**src/rtl/key_conditioner_if.sv**
```systemverilog
`default_nettype none
// ============================================================================
//  Module   : key_conditioner_if
//  Purpose  : Bundles the raw push-button bus and the conditioned key outputs
//             exchanged between the board pins and the game core.
//  Signals  : Key      [3:0]  raw buttons, active-low ([3]=Up,[2]=Down,
//                             [1]=Left,[0]=Right)
//             Key_db   [3:0]  debounced keys, active-low, same mapping
//             Press    [3:0]  one-cycle active-high press pulses
//             Dir      [3:0]  one-hot last-pressed direction (0000 = none)
//             Any_held        high while any debounced key is down
//  Modports : master - drives Key, observes the conditioned outputs
//             slave  - the conditioner itself
//  Revision : 1.0  initial release
// ============================================================================
interface key_conditioner_if;
  logic [3:0] Key;
  logic [3:0] Key_db;
  logic [3:0] Press;
  logic [3:0] Dir;
  logic       Any_held;

  modport master (
    output Key,
    input  Key_db,
    input  Press,
    input  Dir,
    input  Any_held
  );

  modport slave (
    input  Key,
    output Key_db,
    output Press,
    output Dir,
    output Any_held
  );
endinterface
`default_nettype wire

```
**src/rtl/key_conditioner.sv**
```systemverilog
`default_nettype none
// ============================================================================
//  Module   : key_conditioner
//  Purpose  : Synchronises and debounces four active-low push-buttons, emits
//             one-cycle press pulses and latches a one-hot last direction.
//  Ports    : Clk_50MHz  system clock (only clock)
//             Rst_n      asynchronous active-low reset
//             kif        key_conditioner_if.slave (Key in; Key_db, Press,
//                        Dir, Any_held out)
//  Options  : KEYCOND_REPEAT_EN - when defined, the key selected by Dir
//             auto-repeats its Press pulse after REPEAT_DELAY cycles and
//             then every REPEAT_PERIOD cycles while it stays held.
//  Revision : 1.0  initial release
// ============================================================================
module key_conditioner #(
  parameter int DEBOUNCE_CYCLES = 1000000,
  parameter int CNT_W           = 20,
  parameter int REPEAT_DELAY    = 25000000,
  parameter int REPEAT_PERIOD   = 6250000
) (
  input  logic                 Clk_50MHz,
  input  logic                 Rst_n,
  key_conditioner_if.slave     kif
);

  localparam logic [CNT_W-1:0] DB_LAST = CNT_W'(DEBOUNCE_CYCLES - 1);

  logic [3:0]       sync1_q, sync1_d;
  logic [3:0]       sync2_q, sync2_d;
  logic [CNT_W-1:0] db_cnt_q [4];
  logic [CNT_W-1:0] db_cnt_d [4];
  logic [3:0]       key_db_q, key_db_d;
  logic [3:0]       key_db_dly_q, key_db_dly_d;
  logic             any_held_q, any_held_d;
  logic [3:0]       press_q, press_d;
  logic [3:0]       dir_q, dir_d;
  logic [3:0]       fall;
  logic [3:0]       rpt_pulse;

  // Two-flop synchroniser; only sync2_q is used downstream.
  assign sync1_d = kif.Key;
  assign sync2_d = sync1_q;

  // Per-key debounce: any cycle where the synced level matches the stable
  // level restarts the count, so only an uninterrupted run is accepted.
  always_comb begin
    key_db_d = key_db_q;
    for (int i = 0; i < 4; i++) begin
      if (sync2_q[i] == key_db_q[i]) begin
        db_cnt_d[i] = '0;
      end else if (db_cnt_q[i] == DB_LAST) begin
        db_cnt_d[i] = '0;
        key_db_d[i] = sync2_q[i];
      end else begin
        db_cnt_d[i] = db_cnt_q[i] + 1'b1;
      end
    end
  end

  assign key_db_dly_d = key_db_q;
  assign any_held_d   = ~&key_db_d;

  // Falling edge of the debounced level, seen one cycle after Key_db drops.
  assign fall = key_db_dly_q & ~key_db_q;

  // Direction arbitration: Right > Left > Down > Up.
  always_comb begin
    dir_d = dir_q;
    if (fall[0])      dir_d = 4'b0001;
    else if (fall[1]) dir_d = 4'b0010;
    else if (fall[2]) dir_d = 4'b0100;
    else if (fall[3]) dir_d = 4'b1000;
  end

  assign press_d = fall | rpt_pulse;

`ifdef KEYCOND_REPEAT_EN
  // Counter is sized from the repeat intervals themselves so the default
  // multi-second delays fit regardless of the debounce counter width.
  localparam int RPT_MAX = (REPEAT_DELAY > REPEAT_PERIOD) ? REPEAT_DELAY : REPEAT_PERIOD;
  localparam int RPT_W   = (RPT_MAX > 1) ? $clog2(RPT_MAX) : 1;
  localparam logic [RPT_W-1:0] RPT_DELAY_LAST  = RPT_W'(REPEAT_DELAY - 1);
  localparam logic [RPT_W-1:0] RPT_PERIOD_LAST = RPT_W'(REPEAT_PERIOD - 1);

  logic [RPT_W-1:0] rpt_cnt_q, rpt_cnt_d;
  logic             rpt_phase_q, rpt_phase_d;   // 0: awaiting first repeat
  logic             dir_held;

  assign dir_held = (dir_q != 4'b0000) && ((key_db_q & dir_q) == 4'b0000);

  always_comb begin
    rpt_cnt_d   = rpt_cnt_q;
    rpt_phase_d = rpt_phase_q;
    rpt_pulse   = 4'b0000;
    if (|fall || !dir_held) begin
      // A genuine press restarts the delay; a release stops repeating.
      rpt_cnt_d   = '0;
      rpt_phase_d = 1'b0;
    end else if (!rpt_phase_q && rpt_cnt_q == RPT_DELAY_LAST) begin
      rpt_pulse   = dir_q;
      rpt_cnt_d   = '0;
      rpt_phase_d = 1'b1;
    end else if (rpt_phase_q && rpt_cnt_q == RPT_PERIOD_LAST) begin
      rpt_pulse   = dir_q;
      rpt_cnt_d   = '0;
    end else begin
      rpt_cnt_d   = rpt_cnt_q + 1'b1;
    end
  end

  always_ff @(posedge Clk_50MHz or negedge Rst_n) begin
    if (!Rst_n) begin
      rpt_cnt_q   <= '0;
      rpt_phase_q <= 1'b0;
    end else begin
      rpt_cnt_q   <= rpt_cnt_d;
      rpt_phase_q <= rpt_phase_d;
    end
  end
`else
  logic unused_repeat_cfg;
  assign unused_repeat_cfg = ^{32'(REPEAT_DELAY), 32'(REPEAT_PERIOD)};
  assign rpt_pulse = 4'b0000;
`endif

  always_ff @(posedge Clk_50MHz or negedge Rst_n) begin
    if (!Rst_n) begin
      sync1_q      <= 4'b1111;
      sync2_q      <= 4'b1111;
      for (int i = 0; i < 4; i++) db_cnt_q[i] <= '0;
      key_db_q     <= 4'b1111;
      key_db_dly_q <= 4'b1111;
      any_held_q   <= 1'b0;
      press_q      <= 4'b0000;
      dir_q        <= 4'b0000;
    end else begin
      sync1_q      <= sync1_d;
      sync2_q      <= sync2_d;
      for (int i = 0; i < 4; i++) db_cnt_q[i] <= db_cnt_d[i];
      key_db_q     <= key_db_d;
      key_db_dly_q <= key_db_dly_d;
      any_held_q   <= any_held_d;
      press_q      <= press_d;
      dir_q        <= dir_d;
    end
  end

  assign kif.Key_db   = key_db_q;
  assign kif.Press    = press_q;
  assign kif.Dir      = dir_q;
  assign kif.Any_held = any_held_q;

endmodule
`default_nettype wire

```
**src/flat_wrapper.sv**
```systemverilog
// flat-port wrapper written by rule: the top's interface ports become plain ports
module key_conditioner_flat 
#(
  parameter int DEBOUNCE_CYCLES = 1000000,
  parameter int CNT_W           = 20,
  parameter int REPEAT_DELAY    = 25000000,
  parameter int REPEAT_PERIOD   = 6250000
)
  (Clk_50MHz, Rst_n, kif_Key, kif_Key_db, kif_Press, kif_Dir, kif_Any_held);
  key_conditioner_if kif_i ();
  input  logic Clk_50MHz;
  input  logic Rst_n;
  input wire logic [$bits(kif_i.Key)-1:0] kif_Key;
  output wire logic [$bits(kif_i.Key_db)-1:0] kif_Key_db;
  output wire logic [$bits(kif_i.Press)-1:0] kif_Press;
  output wire logic [$bits(kif_i.Dir)-1:0] kif_Dir;
  output wire logic [$bits(kif_i.Any_held)-1:0] kif_Any_held;
  assign kif_i.Key = kif_Key;
  assign kif_Key_db = kif_i.Key_db;
  assign kif_Press = kif_i.Press;
  assign kif_Dir = kif_i.Dir;
  assign kif_Any_held = kif_i.Any_held;
  key_conditioner #(.DEBOUNCE_CYCLES(DEBOUNCE_CYCLES), .CNT_W(CNT_W), .REPEAT_DELAY(REPEAT_DELAY), .REPEAT_PERIOD(REPEAT_PERIOD)) u_core (.Clk_50MHz(Clk_50MHz), .Rst_n(Rst_n), .kif(kif_i));
endmodule
```
**config.mk**
```make
export PLATFORM = asap7
export DESIGN_NAME = key_conditioner_flat
export DESIGN_NICKNAME = d
export VERILOG_FILES = /design/src/rtl/key_conditioner_if.sv /design/src/rtl/key_conditioner.sv /design/src/flat_wrapper.sv
export SDC_FILE = /design/constraint.sdc
export NUM_CORES = 1
export LEC_CHECK = 0
export ABC_AREA = 1
export BUFFER_PORTS_ARGS = -buffer_cell BUFx2_ASAP7_75t_R
export CAP_MARGIN = 40
export CORE_ASPECT_RATIO = 1.2
export CORE_MARGIN = 1.5
export CORE_UTILIZATION = 56
export CORNER = BC
export CTS_CLUSTER_DIAMETER = 10
export CTS_CLUSTER_SIZE = 10
export DETAILED_ROUTE_END_ITERATION = 10
export PLACE_DENSITY_LB_ADDON = 0.3
export SLEW_MARGIN = 20
export SYNTH_ARGS = -nofsm -noshare
export SYNTH_HDL_FRONTEND = slang
export SYNTH_SLANG_ARGS = --single-unit
```
**constraint.sdc**
```tcl
# times in ps, capacitances in fF
create_clock -name Clk_50MHz -period 180 [get_ports Clk_50MHz]
set_input_delay 45 -clock Clk_50MHz [delete_from_list [all_inputs] [get_ports Clk_50MHz]]
set_output_delay 45 -clock Clk_50MHz [all_outputs]
set_load 2 [all_outputs]
```
* Word level (Yosys, flattened, before mapping)
Cells that the tools add are included.
** Word-level totals
- Flip-flop bits (word level) :: 105
- Bits of input ports :: 6
- Output and inout port bits :: 13
- Word-level logic and storage cells :: 48
** Operators by class
- $add $sub $neg :: 4
- Equal/unequal tests :: 8
- Muxes and demuxes :: 20
- Bitwise logic cells :: 2
- Reductions and logical operators :: 3
** Operator list (count)
- 20-bit 2-to-1 mux :: 8
- 20-bit by 1-bit adder with 20-bit output, second input constant :: 4
- 20-bit equality test, second input constant :: 4
- 4-bit 2-to-1 mux :: 4
- 1-bit 2-to-1 mux :: 8
- 4-bit AND :: 1
- 1-bit equality test :: 4
- 4-bit inverter :: 1
- 4-bit AND reduction :: 1
- 4-bit nonzero test :: 1
- 1-bit zero test :: 1

* Longest topological paths before layout
Gate-level depths: netlist (run 1).
- Depth after elaboration :: 6
- Gate-level depth with buffers :: 10
- Gate-level depth less buffers :: 10

* Worst setup path before layout (run 1)
Ideal clock, no wire load.
- Path kind :: reg2reg
- From :: register u_core.db_cnt_q[40] in the netlist's numbering
- To :: register u_core.db_cnt_q[51] in the netlist's numbering
- Library setup time :: 14.8 ps
- Data arrival time :: 169.8 ps
- Required time :: 165.2 ps
- Path slack :: -4.6 ps
- Stages on the path, launching flop included :: 8
- Path buffers :: 0
- Period minus slack after synthesis :: 184.6 ps
- Cells stage by stage :: DFFASRHQNx1 > NOR2x2 > NAND2x2 > NOR2x2 > NAND2x2 > NOR2x2 > NAND2x2 > AND3x2
** RTL lines
- start: declaration :: RTL line key_conditioner.sv:30 : logic [CNT_W-1:0] db_cnt_q [4];

==> results_dict.tcl, run 1 <==
set metrics [dict create \
    outcome "finished, final reports clean" \
    syn_inst 601 \
    track_usage 0.08004 \
    portBuffers 18 \
    design_area_um2 103.5 \
    hold_ws_ps 2.973 \
    grt_pass1_wl_um 2440 \
    place.gp.congestion 0.5444 \
    dp_hpwl_um 1108 \
    io_pins 19 \
    route.vias.total 5607 \
    nets 831 \
    drv_cap 0 \
    grt_max_degree 41 \
    synth_ff_type "DFFASRHQNx1" \
    ant_nets 0 \
    dpl.cell_count 883 \
    synthDominantCellAreaShare 0.4716 \
    setup_viol 0 \
    routedWlPerCell_um 1.561 \
    synth-seq-cells 105 \
    power_density_mw_per_mm2 11210 \
    die_area_um2 233.7 \
    vdd_drop_max_mv 8.607 \
    hold_violations 0 \
    synth_common_cells "DFFASRHQNx1, INVx1, NOR2x1" \
    crit_arrival_ps 216 \
    maxSlewHeadroom 0.7777 \
    numCtsBuffers 9 \
    area_growth_pct 22.59 \
    yosysMostFrequentCell "DFFASRHQNx1" \
    htreeDepth 3 \
    critPathKind "reg2reg" \
    fill_cells 756 \
    syn_area_per_cell_um2 0.1404 \
    drc 0 \
    overflow 0 \
    first_global_vias 5436 \
    synth_warnings 1 \
    clock_path_buffers 2 \
    worstPathMaxFanout 6 \
    place_area_um2 98.81 \
    synthArstFlopShare 1.000 \
    hold_class "in2reg" \
    critPathCaptureType "flop" \
    cp-start-kind "flop" \
    synth_largest_area_cell "DFFASRHQNx1" \
    tightest_slew_ps 71.13 \
    die_height_um 16.45 \
    antennaDiodeCount 0 \
    cts_sinks 105 \
    max_freq_ghz 5.599 \
    crit_path_cell_trace "NOR2x2 > NAND2x2 > NOR2x2 > NAND2x2 > NOR2x2 > NAND2x2 > AND3x2" \
    rsz0062_at_grt "yes" \
    totalWireLength_um 1449 \
    synthDistinctLibCells 30 \
    maxSlewViolCount 0 \
    cpMaxStageDelayCell "DFFASRHQNx1" \
    ys_seq_area_frac 0.4716 \
    path_clk_slew_ps 22 \
    dr.pass1.iters 3 \
    drt-initial-drc-count 66 \
    fin_crit_ps 178.6 \
    vias_per_cell 6.042 \
    initial_core_util 0.5707 \
    post-route-util 0.6997 \
    p_total_uw 1160 \
    rows 49 \
    cts_tree "done" \
    die_x_um 14.21 \
    clock_latency_ps 50 \
    crit_path_max_incr_delay_ps 51 \
    finalClockSkew_ps 4.334 \
    syn_area_um2 84.40 \
    synth_area_leaders "DFFASRHQNx1, NOR2x1, NAND2x1, INVx1, AND3x1" \
    drive_gt1_frac 0.2578 \
    leakage_uw 0.05319 \
    cts_root_buffer "BUFx4" \
    period_share 0.9922 \
    required_ps 217 \
    instances_no_fill 928 \
    core_um2 147.9 \
]
[critical path, delay by kind of cell (launching register included)]
kind | cells | cell delay [ps]
simple gates | 7 | 113
flops | 1 | 51
[layout make-up]
| class | instances | area [um^2] | area share |
|---|---|---|---|
| well taps | 98 | 2.858 | 0.02762 |
| flip-flops and latches | 105 | 39.80 | 0.3847 |
| clock buffers | 13 | 1.633 | 0.01578 |
| tie cells | 105 | 4.593 | 0.04439 |
| inverters | 103 | 4.666 | 0.04509 |
| repair buffers | 116 | 9.987 | 0.09652 |
| multi-input cells | 385 | 39.69 | 0.3835 |
| clock inverters | 3 | 0.2479 | 0.002395 |
[state kept, by name, indices dropped and copies added, names as in the netlist]
name,flops
u_core.key_db_dly_q,4
u_core.sync2_q,4
u_core.kif.Dir,4
u_core.sync1_q,4
u_core.kif.Press,4
u_core.kif.Key_db,4
u_core.db_cnt_q,80
u_core.kif.Any_held,1
[routing by layer]
metal | part of all wire | global-route usage | wire length, um
M5 | 0.018 | 0.02291 | 26
M3 | 0.55 | 0.1753 | 796
M4 | 0.072 | 0.01498 | 104
M7 | 0 | 0 | 0
M6 | 0 | 0 | 0
M2 | 0.36 | 0.1746 | 520
[power by group]
group | leakage (uW) | internal, uW | switching, uW
Clock | 0.00152 | 237 | 294
Sequential | 0.0107 | 514 | 10.5
Combinational | 0.0410 | 33.9 | 71.6
Total | 0.0532 | 784 | 376
[timing repair]
item                                   CTS  global route
gates resized for setup                  2             8
hold buffers                             4             1
pin swaps                                0            21
setup endpoints to repair                7            35
setup buffers                            6            18
endpoints found under the hold margin    4             1
[kinds of logic (layout without fill, tap and decap cells)]
group,after synthesis,count (layout),synth area share
other cells,1,105,0.0005182
xor+xnor,12,12,0.02280
compound gates,70,70,0.09380
flops,105,105,0.4716
simple gates,303,303,0.3507
buf+inv,110,235,0.06063
[stage by stage]
| stage | worst slack [ps] | TNS, ps |
|---|---|---|
| 3_5_place_dp | 2.576 | 0 |
| 4_1_cts | 0.1411 | 0 |
| 6_report | 1.396 | 0 |
| 3_3_place_gp | 5.123 | 0 |
| 5_1_grt | -5.266 | -22.97 |
| 2_1_floorplan | -3.182 | -6.376 |
[final timing paths]
path                       depth (start not counted)             endpoint           startpoint  slack (ps)
max reg2reg                                        7  u_core.db_cnt_q[51]  u_core.db_cnt_q[41]           1
max                                                7  u_core.db_cnt_q[51]  u_core.db_cnt_q[41]           1
min in group asynchronous                          2  u_core.db_cnt_q[38]                Rst_n           8
min reg2reg                                        1    u_core.sync2_q[1]    u_core.sync1_q[1]          30
min                                                2    u_core.sync1_q[1]           kif_Key[1]           3
max in group asynchronous                          2    u_core.sync1_q[3]                Rst_n         123
[layout by cell type (no fill, tap or decap), types with 2 or more instances in the layout]
cell | Yosys | layout
AND2x2 | 15 | 15
AND3x1 | 45 | 45
AO21x1 | 13 | 12
AOI211x1 | 4 | 4
AOI21x1 | 21 | 21
BUFx12 | 0 | 2
BUFx2 | 6 | 24
BUFx3 | 1 | 90
BUFx4 | 0 | 9
BUFx6f | 0 | 3
DFFASRHQNx1 | 105 | 105
INVx1 | 98 | 93
INVx2 | 4 | 9
INVx3 | 1 | 2
INVx4 | 0 | 2
NAND2x1 | 86 | 84
NAND2x2 | 9 | 11
NAND3x1 | 16 | 16
NOR2x1 | 95 | 93
NOR2x2 | 10 | 12
NOR3x1 | 4 | 4
OA211x2 | 5 | 5
OA21x2 | 9 | 9
OAI21x1 | 17 | 17
OR2x2 | 4 | 4
OR3x1 | 3 | 3
OR4x1 | 13 | 13
TIEHIx1 | 1 | 105
XNOR2x2 | 4 | 4
XOR2x2 | 8 | 8
(Power assumes the default switching activity.)
==> inputs of run 2 (changes only) <==
--- a/config.mk
+++ b/config.mk
@@ -5,7 +5,6 @@
 export SDC_FILE = /design/constraint.sdc
 export NUM_CORES = 1
 export LEC_CHECK = 0
-export ABC_AREA = 1
 export BUFFER_PORTS_ARGS = -buffer_cell BUFx2_ASAP7_75t_R
 export CAP_MARGIN = 40
 export CORE_ASPECT_RATIO = 1.2
==> run 2 against run 1 <==
Compared with the run above:
- the run now ends with negative setup slack unresolved
- synthesized area decreased by 18%
- highest routed layer unchanged
- clock-buffer cell count increased by 1
- critical path depth decreased by 1
- via count decreased by 13%
- core utilization increased by 7.6 points
- total power decreased by 1.0%
- combinational power increased by 8%
- global-route usage decreased by 0.098 points
- clock skew decreased by 0.16 ps
- largest power group is now registers
- sequential power about the same
==> results_dict.tcl, run 2 <==
set metrics [dict create \
    synth_compound_area_frac 0.03881 \
    place_area_um2 85.96 \
    syn_inst 429 \
    final_cell_mix "BUFx3, DFFASRHQNx1, TIEHIx1, AND3x1, NAND2x1" \
    crit_path_cell_trace "OR5x1 > OR4x1 > OR4x1 > OR3x2 > XOR2x2 > AND2x2" \
    rows 44 \
    outcome "complete, but fails checks" \
    critPathCaptureType "flop" \
    cts_sinks 105 \
    grt_max_degree 38 \
    antennaDiodeCount 0 \
    die_area_um2 200.2 \
    clock_latency_ps 50 \
    synth_largest_area_cell "DFFASRHQNx1" \
    max_freq_ghz 4.473 \
    leakage_uw 0.05699 \
    cpMaxStageDelayCell "DFFASRHQNx1" \
    critPathKind "reg2reg" \
    routedWlPerCell_um 1.663 \
    cp-start-kind "flop" \
    drc 0 \
    synth_comb_area_leader "simple AND/OR/NAND/NOR gates" \
    place.gp.congestion 0.5410 \
    nets 701 \
    vias_per_cell 6.220 \
    largest_register_ffs 80 \
    synthDistinctLibCells 25 \
    initial_core_util 0.5763 \
    dr.pass1.iters 4 \
    combPwrFrac 0.098 \
    rsz0062_at_grt "yes" \
    overflow 0 \
    synthArstFlopShare 1.000 \
    maxSlewHeadroom 0.8154 \
    largest-register "u_core.db_cnt_q" \
    synthAdderAreaFrac 0 \
    finalSetupTns_ps -1307 \
    worstPathMaxFanout 3 \
    hold_violations 0 \
    route.vias.total 4895 \
    htreeDepth 3 \
    clock_path_buffers 2 \
    fill_cells 531 \
    synth_warnings 1 \
    ys_seq_area_frac 0.5727 \
    violations "negative setup slack" \
    dp_hpwl_um 890.5 \
    yosys.area_share.simple 0.3006 \
    path_buf_inv 0 \
    cts_tree "done" \
    yosysMostFrequentCell "DFFASRHQNx1" \
    synthDominantCellAreaShare 0.5727 \
    totalWireLength_um 1309 \
    synth_xor_xnor_area_share 0.05559 \
    layout_setup_ws_ps -43.54 \
    sequentialPowerShare 0.455 \
    synth_area_leaders "DFFASRHQNx1, AND3x1, NAND2x1, XOR2x2, OR3x1" \
    core_um2 120.6 \
    finalClockSkew_ps 4.169 \
    pwr-share-clk 0.447 \
    die_x_um 13.17 \
    synth_ff_type "DFFASRHQNx1" \
    required_ps 218 \
    grt_pass1_wl_um 2128 \
    swShare 0.3072 \
    tightest_slew_ps 59.09 \
    die_height_um 15.20 \
    crit_family "simple AND/OR/NAND/NOR gates" \
    period_share 1.242 \
    hold_class "in2reg" \
    io_pins 19 \
    crit_path_max_incr_delay_ps 45 \
    vdd_drop_max_mv 5.337 \
    drt-initial-drc-count 62 \
    p_int_uw 795.4 \
    drv_cap 0 \
    numCtsBuffers 9 \
    cp_common_cell "OR4x1" \
    syn_area_per_cell_um2 0.1620 \
    switching_power_uw 352.7 \
    synth-seq-cells 105 \
    first_global_vias 4721 \
    dp_slack_ps -52.84 \
    final_common_cell "BUFx3" \
    drive_gt1_frac 0.3734 \
    power_density_mw_per_mm2 12270 \
    area_growth_pct 34.61 \
    fin_crit_ps 223.5 \
    track_usage 0.07906 \
    design_area_um2 93.56 \
    path_clk_slew_ps 22 \
    syn_area_um2 69.50 \
    maxSlewViolCount 0 \
    portBuffers 18 \
    crit_arrival_ps 262 \
    cts_root_buffer "BUFx4" \
    synth_common_cells "DFFASRHQNx1, AND3x1, NAND2x1" \
    ant_nets 0 \
    setup_viol 61 \
]
## run 2: cell count changes in the layout (fill, tap and decap cells not counted), moves of 15 or more
cell | previous run | this run
NOR2x1 | 93 | 9
INVx1 | 93 | 32
NAND2x1 | 84 | 44
BUFx3 | 90 | 116
OR3x1 | 3 | 26
AOI21x1 | 21 | 1
OR2x2 | 4 | 23
AND3x1 | 45 | 63
BUFx6f | 3 | 18
NAND3x1 | 16 | 1
## run 2: per-stage QoR
stage                       util  hold WS, ps  instances  total power, uW
after floorplan                -        19.21        533            599.4
after CTS                 0.7579        2.552        772             1146
after global routing      0.7758        1.281        787             1181
after global placement    0.7128        31.19        726            640.3
after detailed placement  0.7128        31.74        726            642.0
final                     0.7758        2.908        787             1148
## run 2: cell families after synthesis
family | count (synthesis)
XOR/XNOR | 24
AO/OA/AOI/OAI | 24
AND/OR/NAND/NOR | 230
buffers and inverters | 45
flip-flops | 105
other | 1
## run 2: path summary, 6_finish.rpt
check | endpoint | start | slack, ps | depth (start not counted)
min in group asynchronous | u_core.db_cnt_q[5] | Rst_n | 6 | 2
worst max-delay path | u_core.db_cnt_q[78] | u_core.db_cnt_q[60] | -44 | 6
worst max register to register | u_core.db_cnt_q[78] | u_core.db_cnt_q[60] | -44 | 6
worst min register to register | u_core.sync2_q[1] | u_core.sync1_q[1] | 32 | 1
worst min-delay path | u_core.sync1_q[3] | kif_Key[3] | 3 | 2
max in group asynchronous | u_core.db_cnt_q[74] | Rst_n | 99 | 4
## run 2: timing repair
| item | 4_1_cts | 5_1_grt |
|---|---|---|
| endpoints found under the setup margin | 59 | 65 |
| pin swaps | 46 | 31 |
| setup buffers | 25 | 17 |
| hold buffers | 5 | 0 |
| cloned | 1 | 0 |
| hold endpoints to repair | 11 | 0 |
| gates resized for setup | 22 | 22 |
## run 2: power by group through the flow
| stage | logic, uW | registers (uW) | clock network, uW |
|---|---|---|---|
| 2_1_floorplan | 54.9 | 544 | 0 |
| 3_3_place_gp | 102 | 538 | 0 |
| 3_5_place_dp | 103 | 539 | 0 |
| 4_1_cts | 108 | 522 | 516 |
| 5_1_grt | 119 | 522 | 540 |
| 6_report | 113 | 522 | 513 |
## run 2: routing by layer
layer	vias up	global-route usage	wire length, um
M7	-	0	0
M6	0	0	0
M5	0	0.02039	21
M4	20	0.02053	98
M3	256	0.1798	737
M2	2749	0.1611	451
M1	1870	-	-
## run 2: final cells by class
type                            instances  area, um^2  area share
Timing Repair Buffer                  157       14.45      0.1544
Tap cell                               88       2.566     0.02743
Clock inverter                          1     0.08748   0.0009350
Tie cell                              105       4.593     0.04909
Clock buffer                           14       1.706     0.01823
Multi-Input combinational cell        279       28.61      0.3058
Sequential cell                       105       39.80      0.4254
Inverter                               38       1.750     0.01870
==> inputs of run 3 (changes only) <==
--- a/config.mk
+++ b/config.mk
@@ -9,7 +9,7 @@
 export CAP_MARGIN = 40
 export CORE_ASPECT_RATIO = 1.2
 export CORE_MARGIN = 1.5
-export CORE_UTILIZATION = 56
+export CORE_UTILIZATION = 45
 export CORNER = BC
 export CTS_CLUSTER_DIAMETER = 10
 export CTS_CLUSTER_SIZE = 10
==> run 3 against run 2 <==
Compared with the run above:
- the run still ends with negative setup slack unresolved
- via count down 3.5%
- sequential power about the same
- worst hold slack better by 0.79 ps
- sequential cell count unchanged
- highest routed layer unchanged
==> results_dict.tcl, run 3 (same netlist as run 2, synthesis figures left out) <==
set metrics [dict create \
    outcome "complete, but fails checks" \
    violations "negative setup slack" \
    fill_cells 752 \
    largest_register_ffs 80 \
    post-route-util 0.6157 \
    portBuffers 18 \
    drt-initial-drc-count 124 \
    area_growth_pct 32.26 \
    crit_path_max_incr_delay_ps 45 \
    path_buf_inv 0 \
    totalWireLength_um 1186 \
    cts_tree "done" \
    first_global_vias 4508 \
    die_height_um 16.61 \
    nets 688 \
    layout_setup_ws_ps -44.16 \
    dr.pass1.iters 3 \
    required_ps 216 \
    place.gp.congestion 0.5153 \
    power_density_mw_per_mm2 11980 \
    critPathKind "reg2reg" \
    cts_sinks 105 \
    maxSlewHeadroom 0.7656 \
    finalClockSkew_ps 3.788 \
    finalSetupTns_ps -1036 \
    largest-register "u_core.db_cnt_q" \
    period_share 1.245 \
    clock_path_buffers 2 \
    drc 0 \
    die_x_um 14.34 \
    io_pins 19 \
    track_usage 0.06116 \
    hold_violations 0 \
    tightest_slew_ps 75.00 \
    cts_root_buffer "BUFx4" \
    crit_family "simple AND/OR/NAND/NOR gates" \
    design_area_um2 91.93 \
    hold_class "in2reg" \
    worstPathMaxFanout 5 \
    max_freq_ghz 4.461 \
    crit_arrival_ps 260 \
    hold_ws_ps 3.694 \
    initial_core_util 0.4655 \
    clock_latency_ps 49 \
    die_area_um2 238.3 \
    ant_nets 0 \
    final_common_cell "BUFx3" \
    grt_pass1_wl_um 1998 \
    rows 49 \
    dp_hpwl_um 846.8 \
    critPathCaptureType "flop" \
    drv_cap 0 \
    cp-start-kind "flop" \
    rsz0062_at_grt "yes" \
    routedWlPerCell_um 1.513 \
    place_area_um2 85.58 \
    drive_gt1_frac 0.3586 \
    core_um2 149.3 \
    setup_viol 54 \
    overflow 0 \
    vias_per_cell 6.027 \
    antennaDiodeCount 0 \
    fin_crit_ps 224.2 \
    leakage_uw 0.05399 \
    maxSlewViolCount 0 \
    crit_path_cell_trace "OR5x1 > OR5x1 > OR3x1 > OR3x1 > XNOR2x2 > AND2x2" \
    p_total_uw 1101 \
    htreeDepth 3 \
    route.vias.total 4725 \
    vdd_drop_max_mv 6.040 \
    numCtsBuffers 9 \
    grt_max_degree 28 \
    final_cell_mix "BUFx3, DFFASRHQNx1, TIEHIx1, AND3x1, NAND2x1" \
    cpMaxStageDelayCell "DFFASRHQNx1" \
    path_clk_slew_ps 22 \
]
[run 3: cell type report]
type	instances	area, um^2	area share
timing repair buffer	144	13.03	0.1418
multi-input combinational	279	28.33	0.3082
clock inverter	4	0.3353	0.003648
inverter	38	1.750	0.01903
tap	98	2.858	0.03109
tie	105	4.593	0.04996
clock buffer	11	1.225	0.01332
sequential	105	39.80	0.4330
[run 3: timing repair]
item / 4_1_cts / 5_1_grt
setup buffers: 24 / 13
cloned: 1 / 0
resized for setup: 16 / 16
hold endpoints to repair: 4 / 0
pin swaps: 45 / 29
endpoints found under the setup margin: 58 / 61
hold buffers: 4 / 0
[run 3: final timing paths]
kind	startpoint	to	slack, ps	cells after the start
hold reg to reg	u_core.sync1_q[0]	u_core.sync2_q[0]	31	1
hold / removal	kif_Key[0]	u_core.sync1_q[0]	4	2
min in group asynchronous	Rst_n	u_core.db_cnt_q[33]	10	2
setup / recovery	u_core.db_cnt_q[2]	u_core.db_cnt_q[19]	-44	6
max in group asynchronous	Rst_n	u_core.sync1_q[1]	116	2
setup reg to reg	u_core.db_cnt_q[2]	u_core.db_cnt_q[19]	-44	6
[run 3: power by group]
part	internal (uW)	switching (uW)
combinational	42.6	68.5
clock	179	289
sequential	515	6.22
total	737	364
[run 3: metrics by stage]
stage / worst slack, ps / std cells
3_5_place_dp: -56.19 / 729
4_1_cts: -45.12 / 772
6_report: -44.16 / 784
5_1_grt: -47.92 / 784
3_3_place_gp: -52.38 / 729
2_1_floorplan: -73.44 / 533
[run 3: per-layer routing]
metal	vias up	wire, um	track usage	share of wire
M2	2686	441	0.1294	0.37
M3	181	658	0.1366	0.55
M5	0	16	0.01260	0.013
M4	14	70	0.01669	0.059
M7	-	0	0	0
M1	1844	-	-	-
M6	0	0	0	0
